--- src/rtl/hazard_unit_pkg.sv ---
// Opcode map, decode helpers and scoreboard entry type shared by
// the hazard unit and the ID-stage controller.
package hazard_unit_pkg;

    localparam logic [5:0] OP_ADD   = 6'b000001;
    localparam logic [5:0] OP_SUB   = 6'b000010;
    localparam logic [5:0] OP_AND   = 6'b000011;
    localparam logic [5:0] OP_OR    = 6'b000100;
    localparam logic [5:0] OP_XOR   = 6'b000101;
    localparam logic [5:0] OP_NOR   = 6'b000110;
    localparam logic [5:0] OP_SLT   = 6'b000111;
    localparam logic [5:0] OP_SLTU  = 6'b001000;
    localparam logic [5:0] OP_MUL   = 6'b001001;
    localparam logic [5:0] OP_SLL   = 6'b001010;
    localparam logic [5:0] OP_SRA   = 6'b001011;
    localparam logic [5:0] OP_SRL   = 6'b001100;
    localparam logic [5:0] OP_ADDI  = 6'b100000;
    localparam logic [5:0] OP_SUBI  = 6'b100001;
    localparam logic [5:0] OP_LOAD  = 6'b100100;
    localparam logic [5:0] OP_STORE = 6'b100101;
    localparam logic [5:0] OP_BEZ   = 6'b101000;
    localparam logic [5:0] OP_BNE   = 6'b101001;
    localparam logic [5:0] OP_JMP   = 6'b101010;

    // Entries hold register numbers up to this width, zero-extended.
    localparam int SB_DEST_W = 8;

    typedef struct packed {
        logic                 valid;
        logic [SB_DEST_W-1:0] dest;
        logic                 is_load;
    } sb_entry_t;

    function automatic logic is_rtype(input logic [5:0] op);
        return (op >= OP_ADD) && (op <= OP_SRL);
    endfunction

    function automatic logic uses_src1(input logic [5:0] op);
        return is_rtype(op) || op == OP_ADDI || op == OP_SUBI ||
               op == OP_LOAD || op == OP_STORE ||
               op == OP_BEZ || op == OP_BNE;
    endfunction

    function automatic logic uses_src2(input logic [5:0] op);
        return is_rtype(op) || op == OP_STORE || op == OP_BNE;
    endfunction

    function automatic logic writes_reg(input logic [5:0] op);
        return is_rtype(op) || op == OP_ADDI || op == OP_SUBI ||
               op == OP_LOAD;
    endfunction

    function automatic logic is_load(input logic [5:0] op);
        return op == OP_LOAD;
    endfunction

    function automatic logic is_branch(input logic [5:0] op);
        return op == OP_BEZ || op == OP_BNE || op == OP_JMP;
    endfunction

    function automatic logic is_cond_branch(input logic [5:0] op);
        return op == OP_BEZ || op == OP_BNE;
    endfunction

endpackage

--- src/rtl/hazard_unit_sat_counter.sv ---
// Saturating event counter with synchronous active-low clear.
module hazard_sat_counter #(
    parameter int W = 16
) (
    input  logic         clk,
    input  logic         clr_n,
    input  logic         en,
    output logic [W-1:0] count
);

    always_ff @(posedge clk) begin
        if (!clr_n) begin
            count <= '0;
        end else if (en && count != '1) begin
            count <= count + 1'b1;
        end
    end

endmodule

--- src/rtl/hazard_unit.sv ---
// Stall / flush generation from a shadow scoreboard of the
// instructions currently in EX and MEM.
module hazard_unit
    import hazard_unit_pkg::*;
#(
    parameter int FORWARDING = 1,
    parameter int REG_ADDR_W = 5,
    parameter int CNT_W      = 16
) (
    input  logic                  clk,
    input  logic                  rst,
    input  logic [5:0]            opcode,
    input  logic [REG_ADDR_W-1:0] src1,
    input  logic [REG_ADDR_W-1:0] src2,
    input  logic [REG_ADDR_W-1:0] dest,
    input  logic                  branch_taken,
    output logic                  hazard,
    output logic                  pc_write_en,
    output logic                  ifid_write_en,
    output logic                  ifid_flush,
    output logic [CNT_W-1:0]      stall_count,
    output logic [CNT_W-1:0]      flush_count
);

    sb_entry_t ex_q;
    sb_entry_t mem_q;

    logic ex_hit;
    logic mem_hit;

    function automatic logic sb_match(
        input sb_entry_t             e,
        input logic [REG_ADDR_W-1:0] r
    );
        return e.valid && (e.dest != '0) &&
               (e.dest == SB_DEST_W'(r));
    endfunction

    always_comb begin
        ex_hit  = (uses_src1(opcode) && sb_match(ex_q, src1)) ||
                  (uses_src2(opcode) && sb_match(ex_q, src2));
        mem_hit = (uses_src1(opcode) && sb_match(mem_q, src1)) ||
                  (uses_src2(opcode) && sb_match(mem_q, src2));
        hazard  = 1'b0;
        if (FORWARDING != 0) begin
            // Branches compare in ID, ahead of the forwarding muxes.
            if (is_cond_branch(opcode)) begin
                hazard = ex_hit || (mem_hit && mem_q.is_load);
            end else begin
                hazard = ex_hit && ex_q.is_load;
            end
        end else begin
            hazard = ex_hit || mem_hit;
        end
    end

    assign pc_write_en   = ~hazard;
    assign ifid_write_en = ~hazard;
    assign ifid_flush    = branch_taken && is_branch(opcode) && !hazard;

    always_ff @(posedge clk) begin
        if (!rst) begin
            ex_q  <= '0;
            mem_q <= '0;
        end else begin
            mem_q <= ex_q;
            if (hazard) begin
                ex_q <= '0;
            end else begin
                ex_q.valid   <= writes_reg(opcode);
                ex_q.dest    <= SB_DEST_W'(dest);
                ex_q.is_load <= is_load(opcode);
            end
        end
    end

    hazard_sat_counter #(.W(CNT_W)) u_stall_cnt (
        .clk   (clk),
        .clr_n (rst),
        .en    (hazard),
        .count (stall_count)
    );

    hazard_sat_counter #(.W(CNT_W)) u_flush_cnt (
        .clk   (clk),
        .clr_n (rst),
        .en    (ifid_flush),
        .count (flush_count)
    );

endmodule

--- config.mk ---
export PLATFORM = ihp-sg13g2
export DESIGN_NAME = hazard_unit
export DESIGN_NICKNAME = d
export VERILOG_FILES = /design/src/rtl/hazard_unit_pkg.sv /design/src/rtl/hazard_unit_sat_counter.sv /design/src/rtl/hazard_unit.sv
export SDC_FILE = /design/constraint.sdc
export NUM_CORES = 1
export LEC_CHECK = 0
export BUFFER_PORTS_ARGS = -buffer_cell sg13g2_buf_4
export CAP_MARGIN = 0
export CELL_PAD_IN_SITES_DETAIL_PLACEMENT = 2
export CELL_PAD_IN_SITES_GLOBAL_PLACEMENT = 2
export CORE_MARGIN = 24
export CORE_UTILIZATION = 36
export DETAILED_ROUTE_END_ITERATION = 10
export MAX_ROUTING_LAYER = Metal4
export PLACE_DENSITY_LB_ADDON = 0.1
export SLEW_MARGIN = 20
export SYNTH_ARGS = -nofsm -noshare
export SYNTH_HDL_FRONTEND = slang
export SYNTH_HIERARCHICAL = 1
export SYNTH_SLANG_ARGS = --single-unit
export TNS_END_PERCENT = 1
--- constraint.sdc ---
create_clock -name clk -period 1.8 [get_ports clk]
set_input_delay 0.09 -clock clk [delete_from_list [all_inputs] [get_ports clk]]
set_output_delay 0.09 -clock clk [all_outputs]
set_load 0.01 [all_outputs]
==> impl_metrics.yaml, run 1 <==
logic_synthesis:
  netlist_area_mm2: 0.00461
  synth_cells: 284
  seq_area_frac_synth: 0.489
  synth_top_area_share: 0.489
  avgSynthCellArea_um2: 16.2
  ys_warn_count: 5
  synth_area_leaders: "dfrbpq_1 (49%), a21oi_1 (5.1%), o21ai_1 (4.9%), xor2_1 (4.4%), and2_1 (3.9%)"
  post-synth-top-area-cell: "dfrbpq_1"
  yosys_register_bits: 46
  ys_types: 27
die:
  nWellTaps: 0
  row_count: 29
  core_mm2: 0.0124
  start_util: 0.373
  dieArea_mm2: 0.0260
  dieHeight_um: 161
  dieWidth_um: 161
  ios: 60
worst_setup_path:
  path_cells: "xor2_1 > nor3_2 > and4_1 > o21ai_1 > a22oi_1 > nor3_2 > buf_8 > and4_1 > and4_1 > and4_1 > nor3_1"
  crit_required_ns: 1.92
  worst-path-buf-inv: 1
  critical_path.max_fanout: 4
  end_kind: "register"
  path_delay_family: "simple AND/OR/NAND/NOR gates"
  cp_common_cell: "and4_1"
  critPathKind: "register to register"
  crit_arrival_ns: 1.81
  slowest_stage: "and4_1"
  cpPeakStageDelay_ns: 0.23
  cp-start-kind: "register"
sta:
  hold-worst-slack_ns: 0.0186
  tightest_slew_ns: 0.246
  max_slew_margin: 0.902
  rsz0062_at_grt: "yes"
  drv_slew: 0
  worst_clock_skew_ns: 0.0102
  hold_violations: 0
  max_freq_mhz: 591
  setup_viol: 0
  fin_crit_ns: 1.69
  drv_fanout: 0
  fin_crit_sh: 0.940
final_layout:
  area_delta_synth_final_pct: 34.2
  multi_input_area_mm2: 0.00227
  n_antenna_cell: 0
  fillers: 799
  register_area_mm2: 0.00227
  fin_nets: 437
  final_layout_size_suffix_gt1_frac: 0.240
  fin_area_mm2: 0.00619
route:
  routed_via_density: 5.71
  num_vias: 2360
  wl_per_cell_um: 26.7
  routed_wl_um: 11000
  ant_nets: 0
  route.detailed.drc: 0
  firstDrtPassIters: 4
  first_iter_violations: 107
run_status:
  status: "completed"
global_route:
  grt_overflow_total: 0
  use_metal2: 0.156
  grt_pass1_wl_um: 17300
  grt_pass1_vias: 2593
  grtUsagemetal3: 0.0867
  top_usage_layer: "Metal2"
  antenna_found_initial: 0
  metal4_usage: 0
  grt_start_max_net_pins: 9
  grt_use_total: 0.0814
min_path:
  worstHoldPathType: "input pin to register"
power_and_ir_drop:
  comb_power_share: 0.061
  power_frac_seq: 0.722
  p_leak_nw: 410
  swShare: 0.156
  clock_power_share: 0.217
  power_density_mw_per_mm2: 314
  p_sw_uw: 304
  max-vdd-ir-drop_v: 0.00311
  p_int_mw: 1.64
clocking:
  clock_path_buffers: 2
  htreeDepth: 3
  cts_tree: "built"
  cts_buffers: 9
  cts.sinks: 46
  clk_pin_slew_worst_paths_ns: 0.05
  clk_latency_ns: 0.24
  root_buffer: "buf_4"
place:
  hpwlAfterDp_um: 8780
  placed_area_mm2: 0.00587
  port_buffers: 59
  routabilityCongestion: 0.603
job:
  cap_violations: 0
cells in the mapped netlist, drive strengths merged:
cell type   n
dfrbpq     46
or2         3
mux2        2
nor2b       4
and4       10
xor2       14
a21o        2
nand2      13
nor4        6
a221oi      4
buf         4
o21ai      25
tiehi       3
nor3       20
inv        19
nand4      16
and3        8
a21oi      26
xnor2       6
a22oi       2
nand3      14
nand3b      2
and2       20
nor2       15
layout by cell type (no fill, tap or decap):
| cell type | n |
|---|---|
| buf_8 | 2 |
| o21ai_1 | 25 |
| nor3_1 | 12 |
| dfrbpq_1 | 39 |
| xnor2_1 | 6 |
| nand2_2 | 1 |
| dlygate4sd3_1 | 2 |
| nor4_2 | 4 |
| inv_1 | 21 |
| a21o_1 | 2 |
| dfrbpq_2 | 7 |
| a221oi_1 | 4 |
| xor2_1 | 14 |
| a21oi_1 | 26 |
| buf_2 | 7 |
| nor2_1 | 15 |
| mux2_1 | 2 |
| and2_1 | 20 |
| nor3_2 | 8 |
| nor2b_1 | 4 |
| nand3_1 | 14 |
| buf_4 | 69 |
| nand3b_1 | 2 |
| nand4_1 | 16 |
| buf_1 | 8 |
| tiehi | 46 |
| and4_1 | 9 |
| a22oi_1 | 2 |
| nand2_1 | 12 |
| and3_1 | 8 |
| and4_2 | 1 |
| or2_1 | 3 |
| nor4_1 | 2 |
cells by family after synthesis:
kind of cell,Yosys count,synth area share
AO/OA/AOI/OAI,59,0.123
XOR/XNOR,20,0.0630
buffers and inverters,23,0.0303
flip-flops,46,0.489
multiplexers,2,0.00787
other,3,0.00472
AND/OR/NAND/NOR,131,0.282
area by class of cell:
type | count | area share
Clock buffer | 9 | 0.0211
Clock inverter | 2 | 0.00176
Inverter | 19 | 0.0167
Tie cell | 46 | 0.0540
Multi-Input combinational cell | 212 | 0.367
Sequential cell | 46 | 0.366
Timing Repair Buffer | 79 | 0.173
metrics by stage:
step | setup WS (ns) | TNS, ns | cells | utilization | total power [mW]
2_1_floorplan | 0.118 | 0 | 327 | - | 1.47
3_3_place_gp | 0.0415 | 0 | 399 | 0.475 | 1.53
3_5_place_dp | -0.0499 | -0.343 | 399 | 0.475 | 1.53
4_1_cts | 0.0131 | 0 | 410 | 0.487 | 1.95
5_1_grt | -0.0283 | -0.243 | 413 | 0.500 | 2.02
6_report | 0.108 | 0 | 413 | 0.500 | 1.94
tightest hold or removal path, cell delays in order:
cell	delay, ns
buf_4	0.06
inv_1	0.03
nor3_1	0.04
repair_timing:
item | in CTS | in global routing
hold buffers | 0 | 2
gates resized for setup | 3 | 25
endpoints found under the hold margin | 0 | 2
setup buffers | 0 | 1
setup endpoints to repair | 2 | 26
pin swaps | 0 | 15
metal layers:
layer   vias up  wire [um]  part of all wire
Metal2     1060       6340              0.57
Metal5        -          0                 0
Metal4        0         98            0.0089
Metal1     1269          -                 -
Metal3       31       4600              0.42
flip-flops by register name, indices dropped and copies added, names as in the netlist:
name / cells
mem_q: 7
u_stall_cnt/count: 16
u_flush_cnt/count: 16
ex_q: 7
worst paths after layout:
check / startpoint / to / slack [ns] / cells past startpoint
max: ex_q[4] / u_flush_cnt/count[7] / 0.11 / 11
min: dest[2] / ex_q[3] / 0.02 / 3
max reg2reg: ex_q[4] / u_flush_cnt/count[7] / 0.11 / 11
min reg2reg: ex_q[0] / mem_q[0] / 0.29 / 1
power by group through the flow:
stage	sequential [mW]	combinational [mW]	clock [mW]
6_report	1.40	0.119	0.421
5_1_grt	1.40	0.133	0.482
4_1_cts	1.40	0.113	0.439
3_5_place_dp	1.42	0.112	0
3_3_place_gp	1.42	0.110	0
2_1_floorplan	1.41	0.0560	0
(Power assumes the default switching activity.)
==> run 2, diff against run 1 <==
--- a/config.mk
+++ b/config.mk
@@ -14,6 +14,7 @@
 export DETAILED_ROUTE_END_ITERATION = 10
 export MAX_ROUTING_LAYER = Metal4
 export PLACE_DENSITY_LB_ADDON = 0.1
+export SETUP_SLACK_MARGIN = 0.5
 export SLEW_MARGIN = 20
 export SYNTH_ARGS = -nofsm -noshare
 export SYNTH_HDL_FRONTEND = slang
==> run 2 against run 1 <==
First-iteration DRC count up 33%. Design area up 2.3%. Sequential cell count unchanged. Critical path depth up 1. Largest power group unchanged. Sequential power about the same. Utilization up 1.2 points. Clock skew up 0.00057 ns. Sequential share of layout area down 0.75 points. Via count up 4.7%. Critical endpoint unchanged. Non-clock buffer count up 14. Total power up 2.9%. Worst hold slack worse by 0.0032 ns.
==> impl_metrics.yaml, run 2 (synthesis results as in run 1) <==
run_status:
  status: "completed"
die:
  nWellTaps: 0
  dieWidth_um: 161
  start_util: 0.373
  row_count: 29
  dieHeight_um: 161
  dieArea_mm2: 0.0260
  ios: 60
  core_mm2: 0.0124
route:
  ant_nets: 0
  drt-metal2-wl_um: 6990
  first_iter_violations: 142
  firstDrtPassIters: 4
  metal3_length_um: 4660
  routed_wl_um: 11800
  routed_via_density: 5.72
  wl_per_cell_um: 27.4
  metal4_wirelength_um: 191
  num_vias: 2472
  top_layer_used: "Metal4"
  route.detailed.drc: 0
final_layout:
  n_antenna_cell: 0
  final_cell_mix: "buf_4 (69), tiehi (46), dfrbpq_1 (36)"
  layout.cells.most_common: "buf_4"
  fin_area_mm2: 0.00633
  fin_nets: 451
  final_layout_size_suffix_gt1_frac: 0.236
  area_delta_synth_final_pct: 37.3
  reg_top3: "u_flush_cnt/count (16), u_stall_cnt/count (16)"
global_route:
  grt_use_total: 0.0850
  grt_overflow_total: 0
  grt_start_max_net_pins: 9
  antenna_found_initial: 0
  grt_pass1_wl_um: 18100
  grt_pass1_vias: 2607
sta:
  drv_fanout: 0
  fin_crit_sh: 0.943
  timing.final.ws_setup_ns: 0.103
  max_freq_mhz: 589
  max_slew_margin: 0.883
  tightest_slew_ns: 0.293
  worst_clock_skew_ns: 0.0108
  drv_slew: 0
  hold-worst-slack_ns: 0.0153
  rsz0062_at_grt: "yes"
  setup_viol: 0
  fin_crit_ns: 1.70
  tns_ns: 0
  hold_violations: 0
worst_setup_path:
  crit_required_ns: 1.92
  crit_arrival_ns: 1.81
  end_kind: "register"
  reg2reg_slack_ns: 0.10
  cpPeakStageDelay_ns: 0.21
  critPathKind: "register to register"
  worst-path-buf-inv: 3
  slowest_stage: "dfrbpq_2"
  path_delay_family: "simple AND/OR/NAND/NOR gates"
  critical_path.max_fanout: 4
  cp-start-kind: "register"
  path_cells: "buf_1 > nor4_1 > a21oi_1 > o21ai_1 > a22oi_1 > nor3_2 > buf_8 > buf_8 > and4_1 > and4_2 > and4_1 > nor3_1"
power_and_ir_drop:
  max-vdd-ir-drop_v: 0.00610
  p_leak_nw: 398
  power.total_mw: 2.00
  power_density_mw_per_mm2: 315
clocking:
  htreeDepth: 3
  clock_path_buffers: 2
  clk_pin_slew_worst_paths_ns: 0.05
  cts_tree: "built"
  cts.sinks: 46
  cts_buffers: 9
  clk_latency_ns: 0.24
  root_buffer: "buf_4"
place:
  placed_area_mm2: 0.00590
  routabilityCongestion: 0.610
  dp_slack_ns: -0.0287
  hpwlAfterDp_um: 8970
  port_buffers: 59
min_path:
  worstHoldPathType: "input pin to register"
job:
  cap_violations: 0
## run 2: changes by cell type in the layout (fill, tap and decap cells not counted), sizes merged
cell  previous run  this run
buf             86       105
## run 2: area by class of cell
class	count	area, um2
Fill cell	811	6030
Multi-Input combinational cell	212	2270
Sequential cell	46	2270
Timing Repair Buffer	93	1170
Tie cell	46	334
Clock buffer	14	167
Inverter	19	103
Clock inverter	2	10.9
## run 2: metal layers
metal / up-vias / GRT usage
Metal2: 1136 / 0.171
Metal3: 37 / 0.0844
Metal4: 0 / 0
Metal5: - / -
Metal1: 1299 / -
## run 2: power by group
group	internal, mW	switching, mW
sequential	1.39	0.00844
clock	0.219	0.251
combinational	0.0601	0.0658
total	1.67	0.325
## run 2: timing repair
item                                    4_1_cts  5_1_grt
endpoints found under the setup margin       40       43
hold buffers                                  2        0
endpoints found under the hold margin         2        0
pin swaps                                     8       22
setup buffers                                 6       11
resized for setup                             9        8
## run 2: metrics by stage
stage / instances / util
floorplan: 327 / -
global placement: 397 / 0.477
detailed placement: 397 / 0.477
CTS: 421 / 0.500
global route: 432 / 0.512
finish: 432 / 0.512
## run 2: final timing paths
path           start              endpoint  cells past startpoint
max          ex_q[4]  u_flush_cnt/count[7]                     12
max reg2reg  ex_q[4]  u_flush_cnt/count[7]                     12
min reg2reg  ex_q[0]              mem_q[0]                      1
min          dest[3]               ex_q[4]                      3
## run 2: worst register-to-register path, stage by stage, from the launching register on
cell	delay (ns)
dfrbpq_2	0.21
buf_1	0.08
nor4_1	0.16
a21oi_1	0.11
o21ai_1	0.07
a22oi_1	0.13
nor3_2	0.12
buf_8	0.11
buf_8	0.07
and4_1	0.13
and4_2	0.20
and4_1	0.17
nor3_1	0.03
==> run 3, diff against run 2 <==
--- a/config.mk
+++ b/config.mk
@@ -12,7 +12,6 @@
 export CORE_MARGIN = 24
 export CORE_UTILIZATION = 36
 export DETAILED_ROUTE_END_ITERATION = 10
-export MAX_ROUTING_LAYER = Metal4
 export PLACE_DENSITY_LB_ADDON = 0.1
 export SETUP_SLACK_MARGIN = 0.5
 export SLEW_MARGIN = 20
==> run 3 against run 2 <==
Clock skew barely moved. Clock power barely moved. Setup slack got worse by 0.012 ns. Fmax fell by 0.70%. Combinational power barely moved. Via count rose by 0.73%. First-iteration DRC count fell by 4.9%. Sequential share of layout area rose by 0.14 points. Worst hold slack got worse by 0.0028 ns. Critical path type unchanged. Utilization fell by 0.21 points. Clock-buffer cell count did not move. Total power barely moved.
==> impl_metrics.yaml, run 3 (synthesis results as in run 1) <==
run_status:
  status: "completed"
sta:
  max_slew_margin: 0.899
  worst_clock_skew_ns: 0.0110
  fin_crit_ns: 1.71
  max_freq_mhz: 585
  setup_viol: 0
  tightest_slew_ns: 0.253
  drv_slew: 0
  rsz0062_at_grt: "yes"
  fin_crit_sh: 0.949
  drv_fanout: 0
  hold_violations: 0
  tns_ns: 0
route:
  num_vias: 2490
  wl_per_cell_um: 27.6
  ant_nets: 0
  routed_via_density: 5.80
  firstDrtPassIters: 4
  first_iter_violations: 135
  route.detailed.drc: 0
  routed_wl_um: 11800
clocking:
  clk_pin_slew_worst_paths_ns: 0.06
  cts.sinks: 46
  cts_buffers: 9
  clock_path_buffers: 2
  cts_tree: "built"
  clk_latency_ns: 0.24
  htreeDepth: 3
  root_buffer: "buf_4"
die:
  nWellTaps: 0
  row_count: 29
  dieWidth_um: 161
  dieArea_mm2: 0.0260
  dieHeight_um: 161
  core_mm2: 0.0124
  start_util: 0.373
  ios: 60
final_layout:
  final_cells: 429
  fin_area_mm2: 0.00631
  final_cell_mix: "buf_4 (69), tiehi (46), dfrbpq_1 (36)"
  final_layout_size_suffix_gt1_frac: 0.235
  layout.cells.most_common: "buf_4"
  reg_top3: "u_flush_cnt/count (16), u_stall_cnt/count (16)"
  n_antenna_cell: 0
  fin_nets: 448
  multi_input_area_mm2: 0.00227
  register_area_mm2: 0.00227
  area_delta_synth_final_pct: 36.8
  fillers: 807
worst_setup_path:
  cp-start-kind: "register"
  critPathKind: "register to register"
  critical_path.max_fanout: 5
  crit_required_ns: 1.93
  end_kind: "register"
  crit_arrival_ns: 1.83
job:
  cap_violations: 0
place:
  placed_area_mm2: 0.00590
  dp.cells: 397
  hpwlAfterDp_um: 8970
  port_buffers: 59
  routabilityCongestion: 0.495
global_route:
  grt_start_max_net_pins: 9
  antenna_found_initial: 0
  grt_use_total: 0.0614
  grt_pass1_vias: 2595
  grt_pass1_wl_um: 18100
  grt_overflow_total: 0
power_and_ir_drop:
  max-vdd-ir-drop_v: 0.00613
  p_leak_nw: 401
  power_density_mw_per_mm2: 317
min_path:
  worstHoldPathType: "input pin to register"
-- run 3: worst max-delay path, stage by stage (launching register included) --
cell and delay, ns:
dfrbpq_2 0.21, xor2_1 0.12, nor3_2 0.10, and4_1 0.17
o21ai_1 0.08, a22oi_1 0.17, buf_4 0.16, and4_1 0.18
and4_1 0.19, and4_1 0.18, nor3_1 0.04
-- run 3: worst paths after layout --
| kind | from | endpoint | slack [ns] | cells past startpoint |
|---|---|---|---|---|
| setup / recovery | mem_q[1] | u_stall_cnt/count[7] | 0.09 | 10 |
| hold / removal | dest[3] | ex_q[4] | 0.01 | 3 |
| setup reg to reg | mem_q[1] | u_stall_cnt/count[7] | 0.09 | 10 |
| hold reg to reg | ex_q[0] | mem_q[0] | 0.31 | 1 |
-- run 3: per-layer routing --
layer,GRT usage,wire (um),vias up
Metal1,-,-,1294
Metal4,0,119,5
Metal2,0.172,7030,1158
Metal3,0.0841,4670,33
Metal5,0,13,-
-- run 3: layout make-up --
class,count,share of cell area
clock inverters,2,0.00173
clock buffers,14,0.0265
tie cells,46,0.0529
multi-input cells,212,0.360
inverters,19,0.0164
repair buffers,90,0.182
flip-flops and latches,46,0.360
-- run 3: power by group --
group	internal (mW)	switching (mW)
clock network	0.219	0.253
registers	1.39	0.00901
logic	0.0591	0.0652
total	1.67	0.327
-- run 3: timing repair --
item / CTS / global route
resized for setup: 9 / 7
setup buffers: 6 / 8
setup endpoints to repair: 40 / 43
hold buffers: 2 / 0
hold endpoints to repair: 2 / 0
pin swaps: 8 / 11
-- run 3: through the flow --
stage | util | hold slack (ns) | power, mW | worst slack, ns
finish | 0.510 | 0.0125 | 2.00 | 0.0912
global placement | 0.477 | 0.251 | 1.53 | 0.0565
CTS | 0.500 | 0.00907 | 2.01 | 0.100
global route | 0.510 | 0.00141 | 2.07 | -0.00869
floorplan | - | 0.177 | 1.48 | 0.213
detailed placement | 0.477 | 0.251 | 1.53 | -0.0287
